## config.mk

```make
export PLATFORM = asap7
export DESIGN_NAME = bus_unit
export DESIGN_NICKNAME = d
export VERILOG_FILES = /design/src/rtl/bus_unit.sv
export SDC_FILE = /design/constraint.sdc
export NUM_CORES = 1
export LEC_CHECK = 0
export ABC_AREA = 1
export BUFFER_PORTS_ARGS = -buffer_cell BUFx2_ASAP7_75t_R
export CORE_MARGIN = 1
export CORE_UTILIZATION = 58
export CORNER = BC
export CTS_CLUSTER_DIAMETER = 8
export CTS_CLUSTER_SIZE = 40
export DETAILED_ROUTE_END_ITERATION = 8
export PLACE_DENSITY = 0.91
export SYNTH_ARGS = -nofsm -noshare
export SYNTH_HDL_FRONTEND = slang
export SYNTH_SLANG_ARGS = --single-unit
```

## constraint.sdc

```tcl
# times in ps, capacitances in fF
create_clock -name clk -period 425 [get_ports clk]
set_input_delay 85 -clock clk [delete_from_list [all_inputs] [get_ports clk]]
set_output_delay 85 -clock clk [all_outputs]
set_load 10 [all_outputs]
```

## src/rtl/bus_unit.sv

```systemverilog
// Load/store bus unit: one access at a time. The unit steers sub-word store data
// onto byte lanes and extracts and extends sub-word load data. Misaligned or
// illegal requests, and targets that stall too long, are answered with an error.
module bus_unit #(
    parameter int DATA_WIDTH     = 32,
    parameter int ADDR_WIDTH     = 32,
    parameter int TIMEOUT_CYCLES = 255
) (
    input  logic                    clk,
    input  logic                    reset,
    input  logic                    req_valid,
    output logic                    req_ready,
    input  logic                    req_write,
    input  logic [1:0]              req_size,
    input  logic                    req_signed,
    input  logic [ADDR_WIDTH-1:0]   req_addr,
    input  logic [DATA_WIDTH-1:0]   req_wdata,
    output logic                    resp_valid,
    output logic [DATA_WIDTH-1:0]   resp_rdata,
    output logic                    resp_error,
    output logic [ADDR_WIDTH-1:0]   address,
    output logic [DATA_WIDTH-1:0]   dataOut,
    input  logic [DATA_WIDTH-1:0]   dataIn,
    output logic                    busWriteEnable,
    output logic [DATA_WIDTH/8-1:0] busByteEnable,
    output logic                    busValid,
    input  logic                    busReady
);
    localparam int BYTES = DATA_WIDTH / 8;
    localparam int OFFW  = $clog2(BYTES);
    localparam int CW    = (TIMEOUT_CYCLES > 0) ? $clog2(TIMEOUT_CYCLES + 1) : 1;

    typedef enum logic [1:0] {IDLE, ACCESS, RESP} state_t;
    state_t state_reg, state_next;

    // Request decode (combinational, used only at accept time)
    logic [OFFW-1:0]       reqOff;
    logic [3:0]            reqBytes;
    logic                  reqIllegal;
    logic                  accept;
    logic [DATA_WIDTH-1:0] wdataShifted;
    logic [DATA_WIDTH-1:0] steeredData;
    logic [BYTES-1:0]      laneEnable;

    // Latched access attributes needed to post-process load data
    logic [OFFW-1:0]       accOff_reg;
    logic [1:0]            accSize_reg;
    logic                  accSigned_reg;
    logic [3:0]            accBytes;
    logic [DATA_WIDTH-1:0] shiftedIn;
    logic [DATA_WIDTH-1:0] keepMask;
    logic [DATA_WIDTH-1:0] loadValue;
    logic                  signBit;

    logic [CW-1:0]           waitCount_reg;
    logic                    timeoutHit;
    logic                    busValid_reg;
    logic                    busWriteEnable_reg;
    logic [ADDR_WIDTH-1:0]   address_reg;
    logic [DATA_WIDTH-1:0]   dataOut_reg;
    logic [BYTES-1:0]        busByteEnable_reg;
    logic                    respValid_reg;
    logic                    respError_reg;
    logic [DATA_WIDTH-1:0]   respRdata_reg;

    assign req_ready  = (state_reg == IDLE) && !reset;
    assign accept     = req_valid && req_ready;
    assign reqOff     = req_addr[OFFW-1:0];
    assign reqBytes   = 4'd1 << req_size;
    // A dword on a 32-bit bus has no lanes to live in; otherwise natural alignment is required.
    assign reqIllegal = ((req_size == 2'd3) && (DATA_WIDTH == 32)) ||
                        ((reqOff & OFFW'(reqBytes - 4'd1)) != '0);
    assign wdataShifted = req_wdata << {reqOff, 3'b000};

    assign accBytes  = 4'd1 << accSize_reg;
    assign shiftedIn = dataIn >> {accOff_reg, 3'b000};
    assign timeoutHit = (TIMEOUT_CYCLES != 0) && (waitCount_reg == CW'(TIMEOUT_CYCLES));

    // Per-lane enables, store steering and the load keep-mask
    genvar gi;
    generate
        for (gi = 0; gi < BYTES; gi++) begin : g_lane
            assign laneEnable[gi] = (gi >= int'(reqOff)) && (gi < int'(reqOff) + int'(reqBytes));
            assign steeredData[8*gi +: 8] = laneEnable[gi] ? wdataShifted[8*gi +: 8] : 8'h00;
            assign keepMask[8*gi +: 8]    = (gi < int'(accBytes)) ? 8'hFF : 8'h00;
        end
    endgenerate

    // Pick the top bit of the loaded item for sign extension
    always_comb begin
        signBit = shiftedIn[DATA_WIDTH-1];
        case (accSize_reg)
            2'd0:    signBit = shiftedIn[7];
            2'd1:    signBit = shiftedIn[15];
            2'd2:    signBit = shiftedIn[31];
            default: signBit = shiftedIn[DATA_WIDTH-1];
        endcase
    end

    // Full-width loads have an all-ones keep-mask, so extension is a no-op for them
    assign loadValue = (shiftedIn & keepMask) |
                       ((accSigned_reg && signBit) ? ~keepMask : '0);

    // State register
    always_ff @(posedge clk) begin
        if (reset) state_reg <= IDLE;
        else       state_reg <= state_next;
    end

    // Next-state logic
    always_comb begin
        state_next = state_reg;
        case (state_reg)
            IDLE:    if (accept) state_next = reqIllegal ? RESP : ACCESS;
            ACCESS:  if (busReady || timeoutHit) state_next = RESP;
            RESP:    state_next = IDLE;
            default: state_next = IDLE;
        endcase
    end

    // Bus-side and response registers; completion takes priority over timeout
    always_ff @(posedge clk) begin
        if (reset) begin
            busValid_reg       <= 1'b0;
            busWriteEnable_reg <= 1'b0;
            address_reg        <= '0;
            dataOut_reg        <= '0;
            busByteEnable_reg  <= '0;
            respValid_reg      <= 1'b0;
            respError_reg      <= 1'b0;
            respRdata_reg      <= '0;
            waitCount_reg      <= '0;
            accOff_reg         <= '0;
            accSize_reg        <= '0;
            accSigned_reg      <= 1'b0;
        end else begin
            respValid_reg <= 1'b0;
            case (state_reg)
                IDLE: begin
                    if (accept) begin
                        if (reqIllegal) begin
                            respValid_reg <= 1'b1;
                            respError_reg <= 1'b1;
                            respRdata_reg <= '0;
                        end else begin
                            busValid_reg       <= 1'b1;
                            busWriteEnable_reg <= req_write;
                            address_reg        <= {req_addr[ADDR_WIDTH-1:OFFW], {OFFW{1'b0}}};
                            dataOut_reg        <= steeredData;
                            busByteEnable_reg  <= laneEnable;
                            waitCount_reg      <= '0;
                            accOff_reg         <= reqOff;
                            accSize_reg        <= req_size;
                            accSigned_reg      <= req_signed;
                        end
                    end
                end
                ACCESS: begin
                    if (busReady) begin
                        busValid_reg       <= 1'b0;
                        busWriteEnable_reg <= 1'b0;
                        respValid_reg      <= 1'b1;
                        respError_reg      <= 1'b0;
                        respRdata_reg      <= busWriteEnable_reg ? '0 : loadValue;
                    end else if (timeoutHit) begin
                        busValid_reg       <= 1'b0;
                        busWriteEnable_reg <= 1'b0;
                        respValid_reg      <= 1'b1;
                        respError_reg      <= 1'b1;
                        respRdata_reg      <= '0;
                    end else begin
                        waitCount_reg <= waitCount_reg + CW'(1);
                    end
                end
                default: ;
            endcase
        end
    end

    assign busValid       = busValid_reg;
    assign busWriteEnable = busWriteEnable_reg;
    assign address        = address_reg;
    assign dataOut        = dataOut_reg;
    assign busByteEnable  = busByteEnable_reg;
    assign resp_valid     = respValid_reg;
    assign resp_error     = respError_reg;
    assign resp_rdata     = respRdata_reg;
endmodule
```

==> results.json, run 1 <==
{
  "layout-drive-gt1-share_pct": 45.8,
  "antennaDiodeCount": 0,
  "wl_per_cell_um": 1.91,
  "clk_path_buf_depth": 2,
  "worst-endpoint-required_ps": 478,
  "drv.max_cap_violation_count": 0,
  "place.gp.congestion": 0.583,
  "num_vias": 7596,
  "criticalPathCategory": "register to register",
  "finalWorstSetupSlack_ps": 90.6,
  "holdPathStages": 1,
  "timing_max_transition_violations_final": 0,
  "fmaxAchievable_mhz": 2990,
  "floorplan.rows": 47,
  "wl_m3_um": 1050,
  "detailedPlace.worstSlack_ps": 102,
  "drt-m2-wl_um": 707,
  "drt-total-wl_um": 2140,
  "vdd_drop_max_v": 0.00353,
  "post-route-cell-area_um2": 117,
  "post-route-min-period_ps": 334,
  "synth_seq_cells": 117,
  "regToRegSetupSlack_ps": 91,
  "first_global_vias": 7235,
  "synth_area_per_cell_um2": 0.115,
  "worst_setup_hold_path_clk_slew_ps": 10,
  "dp.final_hpwl_um": 1610,
  "r2r.worst_path.cells": 10,
  "cts_resized": 0,
  "die_x_um": 14.9,
  "setup-tns-final_ps": 0,
  "synth_cell_type_count": 31,
  "synthToLayoutAreaGrowth_pct": 20.6,
  "grt_pass1_wl_um": 3360,
  "clock_sinks": 117,
  "critPathMaxFanout": 38,
  "synth.top_cell.area_share_pct": 35.3,
  "drt_iter0_markers": 149,
  "floorplan.initialDensity_pct": 59.3,
  "clk_latency_ps": 63,
  "rsz0062_at_grt": "no",
  "cts-htree-levels": 4,
  "worst_setup_path_start_kind": "register",
  "dr_wl_m4_um": 257,
  "ys_seq_area_share_pct": 35.3,
  "design.final.nets": 1120,
  "route.detailed.drc": 0,
  "startpoint": "accOff_reg[0]",
  "layout.cells.non_filler": 1123,
  "drt_pass1_iterations": 4,
  "hold_viol": 0,
  "final_min_period_over_clock_period_pct": 78.7,
  "grtUsageTotal_pct": 11.6,
  "syn_area_um2": 96.7,
  "dp_cell_count": 1091,
  "die-area_um2": 222,
  "die-height_um": 14.9,
  "core_area_um2": 163,
  "vias_per_instance": 6.76,
  "critical_path.endpoint_type": "register",
  "synth_cells": 839,
  "clk_root_buffer_cell": "BUFx4_ASAP7_75t_R",
  "synth_warnings": 1,
  "congestion_overflow_gr": 0,
  "pin_count_of_the_biggest_net_entering_global_routing": 75,
  "slew-limit-headroom_pct": 49.6,
  "route.antenna.remaining_nets": 0,
  "io_pins": 209,
  "cell_area_after_placement_um2": 111,
  "min_from": "waitCount_reg[7]",
  "critical_path.reg2reg.startpoint": "accOff_reg[0]",
  "setup_viol": 0,
  "tritoncts_clock_tree": "done",
  "clock-skew-final_ps": 5.89,
  "worst-slew-pin-transition_ps": 161,
  "r2r-end": "resp_rdata[12]",
  "cts_made_buffers": 17,
  "netlist.top_cell.by_area": "DFFHQNx1_ASAP7_75t_R",
  "timing.hold.worst_endpoint": "waitCount_reg[7]",
  "timing.hold.worst.class": "register to register",
  "timing.critical_path.arrival_ps": 387,
  "cts_hold_buffers": 0,
  "finalHoldWorstSlack_ps": 36.4,
  "numPortBuffers": 206,
  "p_leak_nw": 78.5,
  "postCtsSetupBuffers": 0,
  "power-per-cell-area_nw_per_um2": 10600,
  "yosys-top-cells-area": "DFFHQNx1_ASAP7_75t_R, OA21x2_ASAP7_75t_R, AND2x2_ASAP7_75t_R, AO21x1_ASAP7_75t_R, OAI21x1_ASAP7_75t_R",
  "status": "completed"
}
kinds of logic (layout without fill, tap and decap cells):
| logic type | after synthesis | count (layout) | share of synthesized area, % |
|---|---|---|---|
| AOI/OAI and AO/OA | 304 | 304 | 32.9 |
| xor gates and xnor gates | 2 | 2 | 0.332 |
| buffers and inverters | 204 | 393 | 11.6 |
| other | 1 | 2 | 0.0452 |
| DFF | 117 | 117 | 35.3 |
| and+or+nand+nor | 211 | 211 | 19.9 |
layer usage:
metal	vias to the layer above	GRT usage [%]	share of wire, %
M1	3035	-	-
M2	3951	23.1	33
M3	465	24.0	49
M4	143	4.91	12
M5	2	4.86	5.8
M6	0	0	0
M7	-	0	0
cells in the mapped netlist (all sizes together):
master,number
OR3,1
NOR2,31
AO32,8
AO221,3
NAND3,3
TIELO,1
OR4,3
AO21,84
AND4,1
OA21,92
AND2,86
DFFHQN,117
OAI21,59
NAND2,54
INV,146
AND3,12
OR2,20
OA211,10
AOI21,48
BUF,58
XOR2,2
cells in the final DEF, fill, tap and decap left out, drive strengths merged:
cell | netlist | routed
OA21 | 92 | 92
INV | 146 | 149
OAI21 | 59 | 59
OR4 | 3 | 3
OR2 | 20 | 20
TIELO | 1 | 2
DFFHQN | 117 | 117
AO21 | 84 | 84
NAND2 | 54 | 54
NAND3 | 3 | 3
BUF | 58 | 244
AND3 | 12 | 12
AOI21 | 48 | 48
NOR2 | 31 | 31
AO32 | 8 | 8
AND2 | 86 | 86
OA211 | 10 | 10
AND4 | 1 | 1
AO221 | 3 | 3
OR3 | 1 | 1
XOR2 | 2 | 2
report_power, final:
part,total [W],switching (W),internal (W)
logic,0.000238,0.000147,0.0000914
clock network,0.000553,0.000177,0.000377
registers,0.000441,0.00000505,0.000436
total,0.00123,0.000328,0.000904
worst max-delay path by stage:
stage,to,cells after the start
final,resp_rdata[12],10
after global routing,resp_rdata[12],10
after CTS,resp_rdata[12],10
after detailed placement,resp_rdata[9],10
after global placement,resp_rdata[10],10
after floorplan,accSize_reg[0],9
layout make-up:
class | count | area [um^2]
Tap cell | 94 | 2.74
Clock inverter | 3 | 0.219
Inverter | 146 | 6.49
Timing Repair Buffer | 215 | 15.9
Fill cell | 801 | 46.4
Clock buffer | 29 | 5.74
Sequential cell | 117 | 34.1
Tie cell | 2 | 0.0875
Multi-Input combinational cell | 517 | 51.4
critical path, cell delays in order (launching register included):
cell	delay, ps
DFFHQNx1_ASAP7_75t_R	35
BUFx3_ASAP7_75t_R	39
INVx1_ASAP7_75t_R	71
NAND2x1_ASAP7_75t_R	29
AOI21x1_ASAP7_75t_R	14
OAI21x1_ASAP7_75t_R	12
NAND2x1_ASAP7_75t_R	8
OAI21x1_ASAP7_75t_R	60
OAI21x1_ASAP7_75t_R	17
NAND2x1_ASAP7_75t_R	14
AOI21x1_ASAP7_75t_R	9
stage by stage:
stage                     power [W]  utilization, %
after global placement     0.000688            67.9
after floorplan            0.000646               -
after detailed placement   0.000690            67.9
after global routing        0.00126            71.5
after CTS                   0.00123            71.5
final                       0.00123            71.5
Note: power is estimated with default switching activity, not from simulation.
==> run 2, diff against run 1 <==
CORE_UTILIZATION = 54   (was 58)
PLACE_DENSITY = 0.86   (was 0.91)
clock period = 325 ps   (was 425 ps; I/O delays follow)
==> results.json, run 2 (synthesized netlist as in run 1, its figures left out) <==
{
  "crit_path_top_delay_cell": "DFFHQNx1_ASAP7_75t_R",
  "drt-total-wl_um": 2150,
  "drt_pass1_iterations": 4,
  "final_min_period_over_clock_period_pct": 80.8,
  "first_global_vias": 7278,
  "wl_per_cell_um": 1.90,
  "route.detailed.drc": 0,
  "timing.hold.worst.class": "primary input to register",
  "hold_viol": 0,
  "grtUsageTotal_pct": 11.3,
  "cts_hold_buffers": 0,
  "final_common_cell": "BUFx2_ASAP7_75t_R",
  "clock-skew-final_ps": 4.13,
  "numPortBuffers": 206,
  "dp_cell_count": 1100,
  "dp.final_hpwl_um": 1660,
  "cts_made_buffers": 17,
  "critical_path.endpoint_type": "register",
  "clk_root_buffer_cell": "BUFx4_ASAP7_75t_R",
  "p_leak_nw": 79.5,
  "layout-drive-gt1-share_pct": 46.0,
  "num_vias": 7583,
  "dr_wl_m4_um": 269,
  "tritoncts_clock_tree": "done",
  "mostFrequentLayoutCells": "BUFx2_ASAP7_75t_R, INVx1_ASAP7_75t_R, DFFHQNx1_ASAP7_75t_R",
  "clk_latency_ps": 62,
  "wl_m3_um": 1020,
  "detailedPlace.worstSlack_ps": 61.5,
  "power-per-cell-area_nw_per_um2": 14200,
  "criticalPathCategory": "register to register",
  "die-area_um2": 237,
  "io_pins": 209,
  "setup-tns-final_ps": 0,
  "setup_viol": 0,
  "drt-m2-wl_um": 721,
  "critPathMostFrequentCell": "NAND2x1_ASAP7_75t_R",
  "floorplan.initialDensity_pct": 54.8,
  "vdd_drop_max_v": 0.00473,
  "core_area_um2": 176,
  "die-height_um": 15.4,
  "slew-limit-headroom_pct": 50.3,
  "drt_iter0_markers": 173,
  "finalWorstSetupSlack_ps": 62.4,
  "place.gp.congestion": 0.572,
  "timing_max_transition_violations_final": 0,
  "power_switching_w": 0.000447,
  "cts_resized": 0,
  "grt_pass1_wl_um": 3380,
  "timing.critical_path.cells": "INVx2 -> NOR2x1 -> NAND2x1 -> NAND2x1 -> OAI21x1 -> OAI21x1 -> NAND2x1 -> AOI21x1",
  "vias_per_instance": 6.70,
  "die_x_um": 15.4,
  "congestion_overflow_gr": 0,
  "post-route-min-period_ps": 263,
  "cpPeakStageDelay_ps": 64,
  "drv.max_cap_violation_count": 0,
  "layout.core_utilization_pct": 66.7,
  "switching_share_pct": 26.8,
  "antennaDiodeCount": 0,
  "rsz0062_at_grt": "no",
  "crit_path_buf_inv_count": 1,
  "pin_count_of_the_biggest_net_entering_global_routing": 75,
  "worst-endpoint-required_ps": 379,
  "worst-slew-pin-transition_ps": 159,
  "worst_setup_hold_path_clk_slew_ps": 11,
  "critPathMaxFanout": 24,
  "p_int_w": 0.00122,
  "report.power.total_w": 0.00167,
  "clk_path_buf_depth": 2,
  "route.antenna.remaining_nets": 0,
  "clock_sinks": 117,
  "design.final.nets": 1125,
  "p_clk_share_pct": 46.6,
  "floorplan.rows": 49,
  "comb_power_share_pct": 18.8,
  "layout.cells.non_filler": 1132,
  "postCtsSetupBuffers": 0,
  "status": "completed",
  "cell_class_contributing_the_biggest_share_of_worst_path_delay": "compound AO/OA/AOI/OAI gates",
  "p_seq_share_pct": 34.6,
  "startpoint": "accOff_reg[1]",
  "min_from": "req_write",
  "critical_path.reg2reg.startpoint": "accOff_reg[1]",
  "synthToLayoutAreaGrowth_pct": 21.7,
  "cts-htree-levels": 4,
  "worst_setup_path_start_kind": "register",
  "fmaxAchievable_mhz": 3810,
  "timing.critical_path.arrival_ps": 316
}
[run 2: cell count changes in the layout (fill, tap and decap cells not counted), moves of 2 or more]
| cell | previous run | this run |
|---|---|---|
| BUFx3_ASAP7_75t_R | 7 | 11 |
| INVx5_ASAP7_75t_R | 0 | 2 |
| BUFx4f_ASAP7_75t_R | 3 | 0 |
| BUFx2_ASAP7_75t_R | 209 | 207 |
[run 2: worst register-to-register path, delay by kind of cell (launching register included)]
family | cells | stage delay, ps
flops | 1 | 64
compound gates | 3 | 90
simple gates | 4 | 64
buf+inv | 1 | 38
[run 2: per-stage QoR]
| step | area [um^2] | hold slack, ps |
|---|---|---|
| 3_5_place_dp | 111 | 36.1 |
| 4_1_cts | 118 | 18.8 |
| 5_1_grt | 118 | 17.7 |
| 3_3_place_gp | 111 | 36.0 |
| 2_1_floorplan | 96.8 | 34.9 |
| 6_report | 118 | 20.1 |
[run 2: layout make-up]
cell class / count / area, um^2
inverters: 146 / 6.49
clock buffers: 26 / 5.92
fillers: 931 / 58.7
multi-input cells: 517 / 51.4
flip-flops and latches: 117 / 34.1
repair buffers: 220 / 16.4
tie cells: 2 / 0.0875
well taps: 98 / 2.86
clock inverters: 6 / 0.496
[run 2: power by group through the flow]
stage          clock network (W)  registers, W  logic (W)
3_5_place_dp                   0      0.000594   0.000312
3_3_place_gp                   0      0.000593   0.000311
6_report                0.000778      0.000577   0.000313
2_1_floorplan                  0      0.000591   0.000254
4_1_cts                 0.000780      0.000578   0.000313
5_1_grt                 0.000798      0.000578   0.000324
[run 2: worst paths after layout]
kind	endpoint	cells after the start	slack [ps]
worst max-delay path	resp_rdata[11]	8	62
worst min-delay path	busWriteEnable	3	20
worst max register to register	resp_rdata[11]	8	62
worst min register to register	waitCount_reg[7]	1	36
[run 2: per-layer routing]
| layer | global-route usage, % | vias up | part of all wire, % |
|---|---|---|---|
| M2 | 22.9 | 3891 | 34 |
| M7 | 0 | - | 0 |
| M4 | 5.37 | 149 | 13 |
| M6 | 0 | 0 | 0 |
| M5 | 4.66 | 0 | 6.5 |
| M3 | 22.3 | 498 | 47 |
| M1 | - | 3045 | - |
